### config.mk
export PLATFORM = asap7
export DESIGN_NAME = interp_and_fir
export DESIGN_NICKNAME = d
export VERILOG_FILES = /design/src/rtl/interp_and_fir.sv
export SDC_FILE = /design/constraint.sdc
export NUM_CORES = 1
export LEC_CHECK = 0
export BUFFER_PORTS_ARGS = -buffer_cell BUFx4_ASAP7_75t_R
export CORE_ASPECT_RATIO = 1.25
export CORE_MARGIN = 1
export CORE_UTILIZATION = 59
export CORNER = BC
export CTS_BUF_LIST = BUFx2_ASAP7_75t_R BUFx4_ASAP7_75t_R BUFx8_ASAP7_75t_R
export DETAILED_ROUTE_END_ITERATION = 10
export PLACE_DENSITY = 0.81
export SKIP_LAST_GASP = 1
export SLEW_MARGIN = 20
export SYNTH_ARGS = -nofsm -noshare
export SYNTH_HDL_FRONTEND = slang
export SYNTH_SLANG_ARGS = --single-unit
### constraint.sdc
# times in ps, capacitances in fF
create_clock -name clk -period 840 [get_ports clk]
set_clock_uncertainty 15 [all_clocks]
set_input_delay 42 -clock clk [delete_from_list [all_inputs] [get_ports clk]]
set_output_delay 42 -clock clk [all_outputs]
set_load 2 [all_outputs]
### src/rtl/interp_and_fir.sv
// Interpolate-by-2 half-band filter: two 8-tap polyphase branches sharing one serial MAC.
// Optional output saturation is enabled by defining INTERP_SAT_EN; otherwise the output wraps.
module interp_and_fir #(
  parameter int unsigned DATA_WIDTH = 16
) (
  input  logic                         clk,
  input  logic                         rst,
  input  logic                         single_valid_in,
  input  logic [4:0]                   right_shift,
  input  logic signed [DATA_WIDTH-1:0] data_in,
  output logic                         ifir_valid_out,
  output logic signed [DATA_WIDTH-1:0] ifir_data_out,
  output logic                         overrun
);

  localparam int unsigned COEF_W = 16;
  localparam int unsigned TAPS   = 8;
  localparam int unsigned TAP_W  = 3;
  localparam int unsigned PROD_W = COEF_W + DATA_WIDTH;
  localparam int unsigned ACC_W  = DATA_WIDTH + COEF_W + 3;

  // Polyphase split of h = -1,0,3,0,-9,0,23,32,23,0,-9,0,3,0,-1,0
  localparam logic signed [COEF_W-1:0] HE [TAPS] = '{
    -16'sd1, 16'sd3, -16'sd9, 16'sd23, 16'sd23, -16'sd9, 16'sd3, -16'sd1
  };
  localparam logic signed [COEF_W-1:0] HO [TAPS] = '{
    16'sd0, 16'sd0, 16'sd0, 16'sd32, 16'sd0, 16'sd0, 16'sd0, 16'sd0
  };

`ifdef INTERP_SAT_EN
  localparam logic signed [ACC_W-1:0] SAT_MAX = ACC_W'((2 ** (DATA_WIDTH - 1)) - 1);
  localparam logic signed [ACC_W-1:0] SAT_MIN = ~SAT_MAX;
`endif

  typedef enum logic [2:0] {
    IDLE  = 3'd0,
    MAC_E = 3'd1,
    OUT_E = 3'd2,
    MAC_O = 3'd3,
    OUT_O = 3'd4
  } state_t;

  state_t state;
  state_t next_state;

  logic signed [DATA_WIDTH-1:0] x [TAPS];
  logic signed [ACC_W-1:0]      acc;
  logic [TAP_W-1:0]             tap;

  logic                         accept_c;
  logic                         drop_c;
  logic                         mac_c;
  logic                         out_c;
  logic signed [COEF_W-1:0]     coef_c;
  logic signed [DATA_WIDTH-1:0] sample_c;
  logic signed [PROD_W-1:0]     prod_c;
  logic signed [ACC_W-1:0]      shifted_c;
  logic signed [DATA_WIDTH-1:0] result_c;

  // State register
  always_ff @(posedge clk) begin
    if (rst) begin
      state <= IDLE;
    end else begin
      state <= next_state;
    end
  end

  // Next-state logic
  always_comb begin
    next_state = state;
    case (state)
      IDLE:    if (single_valid_in) next_state = MAC_E;
      MAC_E:   if (tap == TAP_W'(TAPS - 1)) next_state = OUT_E;
      OUT_E:   next_state = MAC_O;
      MAC_O:   if (tap == TAP_W'(TAPS - 1)) next_state = OUT_O;
      OUT_O:   next_state = IDLE;
      default: next_state = IDLE;
    endcase
  end

  // Control decode
  always_comb begin
    accept_c = 1'b0;
    drop_c   = 1'b0;
    mac_c    = 1'b0;
    out_c    = 1'b0;
    case (state)
      IDLE:         accept_c = single_valid_in;
      MAC_E, MAC_O: mac_c    = 1'b1;
      OUT_E, OUT_O: out_c    = 1'b1;
      default:      ;
    endcase
    if (state != IDLE) drop_c = single_valid_in;
  end

  // One product per MAC cycle; phase chosen by the state
  always_comb begin
    coef_c   = (state == MAC_O) ? HO[tap] : HE[tap];
    sample_c = x[tap];
    prod_c   = coef_c * sample_c;
  end

  // Floor shift then wrap or clamp to the output width
  always_comb begin
    shifted_c = acc >>> right_shift;
`ifdef INTERP_SAT_EN
    if (shifted_c > SAT_MAX) begin
      result_c = DATA_WIDTH'(SAT_MAX);
    end else if (shifted_c < SAT_MIN) begin
      result_c = DATA_WIDTH'(SAT_MIN);
    end else begin
      result_c = DATA_WIDTH'(shifted_c);
    end
`else
    result_c = DATA_WIDTH'(shifted_c);
`endif
  end

  // Delay line, accumulator and registered outputs
  always_ff @(posedge clk) begin
    if (rst) begin
      for (int k = 0; k < int'(TAPS); k++) x[k] <= '0;
      acc            <= '0;
      tap            <= '0;
      ifir_valid_out <= 1'b0;
      ifir_data_out  <= '0;
      overrun        <= 1'b0;
    end else begin
      ifir_valid_out <= out_c;
      overrun        <= overrun | drop_c;
      if (accept_c) begin
        for (int k = int'(TAPS) - 1; k > 0; k--) x[k] <= x[k-1];
        x[0] <= data_in;
        acc  <= '0;
        tap  <= '0;
      end
      // tap wraps 7 -> 0, so the odd phase starts from tap 0 as well
      if (mac_c) begin
        acc <= acc + ACC_W'(prod_c);
        tap <= tap + TAP_W'(1);
      end
      if (out_c) begin
        ifir_data_out <= result_c;
        acc           <= '0;
      end
    end
  end

endmodule

==> results of run 1 <==
==> cell usage in the layout (no fill, tap or decap), drive strengths merged, types with 4 or more instances in the layout <==
cell	Yosys	routed
OAI22	20	20
OAI21	11	11
AOI21	30	30
OR2	46	46
XOR2	67	67
DFFHQN	190	190
NOR2	87	87
AOI211	5	5
AO221	7	7
AND3	57	57
FA	142	142
AND4	7	7
NAND2	246	246
OA211	238	238
BUF	154	93
XNOR2	117	117
AO22	5	5
AO21	156	156
NAND3	5	5
INV	360	369
OA21	98	98
MAJ	33	33
NOR3	5	5
AO32	11	11
OR3	70	70
AND2	136	136
OR4	7	7
CKINVDC	0	4
==> kinds of logic after synthesis <==
group           Yosys count  synth area share
buf+inv                 514             0.103
fa+ha+maj               175             0.123
flops                   190             0.204
xor+xnor                184             0.109
compound gates          595             0.242
simple gates            669             0.220
==> timing repair <==
action,in CTS,in global routing
hold buffers,11,0
gates resized for setup,0,1
endpoints found under the setup margin,0,7
endpoints found under the hold margin,17,0
setup buffers,0,2
==> final timing paths <==
path         cells after the start                             to                     startpoint  slack [ps]
min reg2reg                      1  ifir_data_out[5]$_SDFFE_PP0P_  ifir_data_out[5]$_SDFFE_PP0P_          23
min                              3          state[0]$_SDFFE_PP0P_                            rst           5
max                             28           acc[32]$_SDFFE_PP0P_                       register          30
max reg2reg                     28           acc[32]$_SDFFE_PP0P_                       register          30
==> metal layers <==
layer / share of wire / vias to the layer above / track usage / routed length [um]
M7: 0 / - / 0 / 0
M3: 0.58 / 855 / 0.263 / 2900
M5: 0.018 / 0 / 0.0226 / 91
M4: 0.065 / 70 / 0.0157 / 327
M2: 0.34 / 10600 / 0.231 / 1700
M6: 0 / 0 / 0 / 0
M1: - / 7191 / - / -
==> flip-flops by register name, summed over array words and instances, names as in the netlist, named ones only <==
register,cells
x,128
acc,35
ifir_data_out,16
state,3
tap,3
ifir_valid_out,1
overrun,1
==> critical path, delay by kind of cell (launching register included) <==
kind | cells | cell delay (ps)
XOR/XNOR | 3 | 87
adder cells (fa/ha/maj) | 4 | 172
AND/OR/NAND/NOR | 5 | 113
flip-flops | 1 | 46
buffers and inverters | 5 | 118
AO/OA/AOI/OAI | 11 | 231
==> through the flow <==
| stage | util | hold slack [ps] |
|---|---|---|
| 2_1_floorplan | - | 19.4 |
| 3_3_place_gp | 0.595 | 22.0 |
| 3_5_place_dp | 0.595 | 22.5 |
| 4_1_cts | 0.608 | 0.840 |
| 5_1_grt | 0.609 | 1.59 |
| 6_report | 0.609 | 5.07 |
==> cell type report <==
type | count | area, um2 | share of cell area
flip-flops and latches | 190 | 55.4 | 0.200
clock inverters | 13 | 2.13 | 0.00768
well taps | 176 | 5.13 | 0.0185
multi-input cells | 1623 | 189 | 0.680
clock buffers | 19 | 3.12 | 0.0113
repair buffers | 74 | 7.09 | 0.0256
inverters | 360 | 15.8 | 0.0570
==> results.sh, run 1 <==
export IMPL_dieArea_um2=551
export IMPL_cts_sinks=190
export IMPL_layout_filler_cells=2324
export IMPL_hold_path_class="in -> reg"
export IMPL_drt_wirelength_per_cell_um=2.05
export IMPL_vias=18700
export IMPL_grt_pass1_vias=17500
export IMPL_placed_area_um2=271
export IMPL_insertion_delay_ps=55
export IMPL_maxSlewViolCount=0
export IMPL_ant_nets=0
export IMPL_synth_fp_nets=2493
export IMPL_grt_start_max_net_pins=98
export IMPL_cp_max_fo=30
export IMPL_yosysWarnings=1
export IMPL_place_port_buffers=41
export IMPL_max_stage_delay_ps=64
export IMPL_ys_seq_area_frac=0.204
export IMPL_drc=0
export IMPL_fin_nets=2432
export IMPL_cts_buffer_depth=2
export IMPL_worst_setup_path_start_kind="register"
export IMPL_synth_top_area_share=0.204
export IMPL_status="complete, no violations"
export IMPL_fin_crit_sh=0.964
export IMPL_synth_top_cells_by_count="INVx1 (359), NAND2x1 (246), OA211x2 (238)"
export IMPL_cp_data_arrival_time_ps=832
export IMPL_synth_area_per_cell_um2=0.117
export IMPL_gp_congestion=0.598
export IMPL_place_ws_ps=25.4
export IMPL_stdcell_count=2455
export IMPL_hpwl_mm=3.85
export IMPL_synth_most_common_cell="INVx1"
export IMPL_grt_total_usage=0.111
export IMPL_die_w_um=21.2
export IMPL_synth_area_top_cells="DFFHQNx1 (20%), FAx1 (11%), OA211x2 (10%), NAND2x1 (7.9%), XNOR2x2 (6.6%)"
export IMPL_grt_pass1_wl_mm=8.25
export IMPL_crit_required_ps=862
export IMPL_crit_slowest_cell="FAx1"
export IMPL_cts_buffers=17
export IMPL_antenna_cells=0
export IMPL_setup_slack_ps=30.0
export IMPL_initial_core_util=0.597
export IMPL_ys_seq_elements=190
export IMPL_clk_pin_slew_ps=17
export IMPL_fin_area_um2=277
export IMPL_dp_cells=2410
export IMPL_tightest_slew_ps=209
export IMPL_rows=88
export IMPL_cp_end_kind="register"
export IMPL_htreeDepth=4
export IMPL_first_pass_iters=4
export IMPL_ios=42
export IMPL_fin_setup_tns_ps=0
export IMPL_synth_ff_type="DFFHQNx1"
export IMPL_wl_mm=5.02
export IMPL_drt_iter0_drc=577
export IMPL_drive_above_1_share=0.377
export IMPL_synth_async_reset_ratio=0
export IMPL_grt_setup_unrepaired="false"
export IMPL_synth_top_cell_by_area="DFFHQNx1"
export IMPL_min_period_ps=810
export IMPL_cap_violations=0
export IMPL_cts_root_buf="BUFx8"
export IMPL_syn_area_um2=272
export IMPL_max_freq_mhz=1230
export IMPL_yosysUniqueCellTypes=45
export IMPL_die_height_um=26.0
export IMPL_cts_tree="done"
export IMPL_area_growth_pct=1.96
export IMPL_setup_viol=0
export IMPL_coreArea_um2=455
export IMPL_netlist_instances=2327
export IMPL_slew_headroom=0.347
export IMPL_crit_type="reg -> reg"
export IMPL_overflow=0
export IMPL_hold_viol_final=0
export IMPL_vias_per_cell=7.61
Power of run 1 is not shown: default switching activity piles up to over one toggle a cycle in this logic, so the estimate is an artifact.
==> inputs of run 2 (changes only) <==
- clock period: 840 -> 740 ps (I/O delays scaled with it)
==> run 2 against run 1 <==
  * Wire length increased by 4.4%
  * Cell count rose by 4.0%
  * Utilization increased by 2.3 points
  * Register-to-register slack worse by 24 ps
  * Global-route usage rose by 0.23 points
  * Critical path type unchanged
==> results.sh, run 2 (synthesis results as in run 1) <==
export IMPL_layout_filler_cells=2223
export IMPL_crit_slowest_cell="DFFHQNx2"
export IMPL_maxSlewViolCount=0
export IMPL_area_growth_pct=5.80
export IMPL_crit_type="reg -> reg"
export IMPL_die_height_um=26.0
export IMPL_path_common_cell="FAx1"
export IMPL_cap_violations=0
export IMPL_top_layer="M5"
export IMPL_vias_per_cell=7.53
export IMPL_max_freq_mhz=1360
export IMPL_regMostFlops="x"
export IMPL_grt_start_max_net_pins=121
export IMPL_cts_buffers=17
export IMPL_clk_pin_slew_ps=19
export IMPL_drc=0
export IMPL_hold_path_class="in -> reg"
export IMPL_m3_length_mm=3.03
export IMPL_ios=42
export IMPL_grt_setup_unrepaired="true"
export IMPL_reg_largest_list="x x128, acc x35, ifir_data_out x16"
export IMPL_final_common_cell="INVx1"
export IMPL_die_w_um=21.2
export IMPL_cp_end_kind="register"
export IMPL_htreeDepth=4
export IMPL_whs_ps=4.69
export IMPL_wl_m4_um=327
export IMPL_setup_viol=0
export IMPL_coreArea_um2=455
export IMPL_largest_reg_flops=128
export IMPL_layout_common_cells="INVx1 (354), NAND2x1 (243), OA211x2 (238), DFFHQNx1 (187), AO21x1 (151)"
export IMPL_cp_data_arrival_time_ps=757
export IMPL_hpwl_mm=3.96
export IMPL_vias=19200
export IMPL_fin_nets=2531
export IMPL_worst_setup_path_start_kind="register"
export IMPL_min_period_ps=734
export IMPL_fin_crit_sh=0.993
export IMPL_tightest_slew_ps=257
export IMPL_cts_buffer_depth=2
export IMPL_drive_above_1_share=0.407
export IMPL_drt_wirelength_per_cell_um=2.05
export IMPL_wl_mm=5.24
export IMPL_crit_required_ps=762
export IMPL_overflow=0
export IMPL_grt_pass1_vias=17700
export IMPL_grt_total_usage=0.114
export IMPL_drt_iter0_drc=565
export IMPL_place_port_buffers=41
export IMPL_cts_root_buf="BUFx8"
export IMPL_initial_core_util=0.597
export IMPL_insertion_delay_ps=54
export IMPL_cp_max_fo=28
export IMPL_grt_pass1_wl_mm=8.42
export IMPL_hold_viol_final=0
export IMPL_cts_tree="done"
export IMPL_status="complete, no violations"
export IMPL_max_stage_delay_ps=54
export IMPL_dieArea_um2=551
export IMPL_rows=88
export IMPL_slew_headroom=0.196
export IMPL_first_pass_iters=4
export IMPL_antenna_cells=0
export IMPL_cts_sinks=190
export IMPL_ant_nets=0
export IMPL_gp_congestion=0.603
export IMPL_drt_m2_wl_mm=1.79
-- run 2: metal layers --
metal / GRT usage / vias up
M5: 0.0238 / 0
M3: 0.268 / 877
M2: 0.235 / 10900
M4: 0.0166 / 73
M6: 0 / 0
M1: - / 7386
M7: 0 / -
-- run 2: critical path: cells and delay by family (launching register included) --
| kind | cells | cell delay [ps] |
|---|---|---|
| compound gates | 7 | 158 |
| xor+xnor | 1 | 19 |
| fa+ha+maj | 7 | 259 |
| buf+inv | 6 | 112 |
| flops | 1 | 54 |
| simple gates | 4 | 82 |
-- run 2: through the flow --
stage	instance area [um2]	instances	util	setup WS (ps)	setup TNS [ps]
5_1_grt	288	2553	0.631	-13.7	-97.8
3_5_place_dp	274	2438	0.602	-33.4	-277
6_report	288	2553	0.631	5.55	0
4_1_cts	283	2507	0.621	-1.83	-1.83
2_1_floorplan	273	2327	-	-94.6	-1157
3_3_place_gp	274	2438	0.602	-19.0	-120
-- run 2: final timing paths --
check	startpoint	to	slack, ps	cells after the start
worst max-delay path	register	acc[32]$_SDFFE_PP0P_	6	25
worst min-delay path	data_in[8]	x[0][8]$_SDFFCE_PN0P_	5	3
worst max register to register	register	acc[32]$_SDFFE_PP0P_	6	25
worst min register to register	ifir_data_out[5]$_SDFFE_PP0P_	ifir_data_out[5]$_SDFFE_PP0P_	22	1
-- run 2: cell type report --
cell class,instances,area [um2],area share
multi-input combinational,1623,189,0.656
clock inverter,13,2.54,0.00882
tap,176,5.13,0.0178
timing repair buffer,173,16.8,0.0584
inverter,360,15.8,0.0551
sequential,190,55.4,0.193
clock buffer,18,3.05,0.0106
-- run 2: what timing repair did --
action                                 4_1_cts  5_1_grt
gates cloned                                 0        2
setup buffers                               19       43
endpoints found under the hold margin       18        0
setup endpoints to repair                   16       16
resized for setup                            2       17
hold buffers                                19        0
pin swaps                                   12       41
Power of run 2 is left out for the same reason.
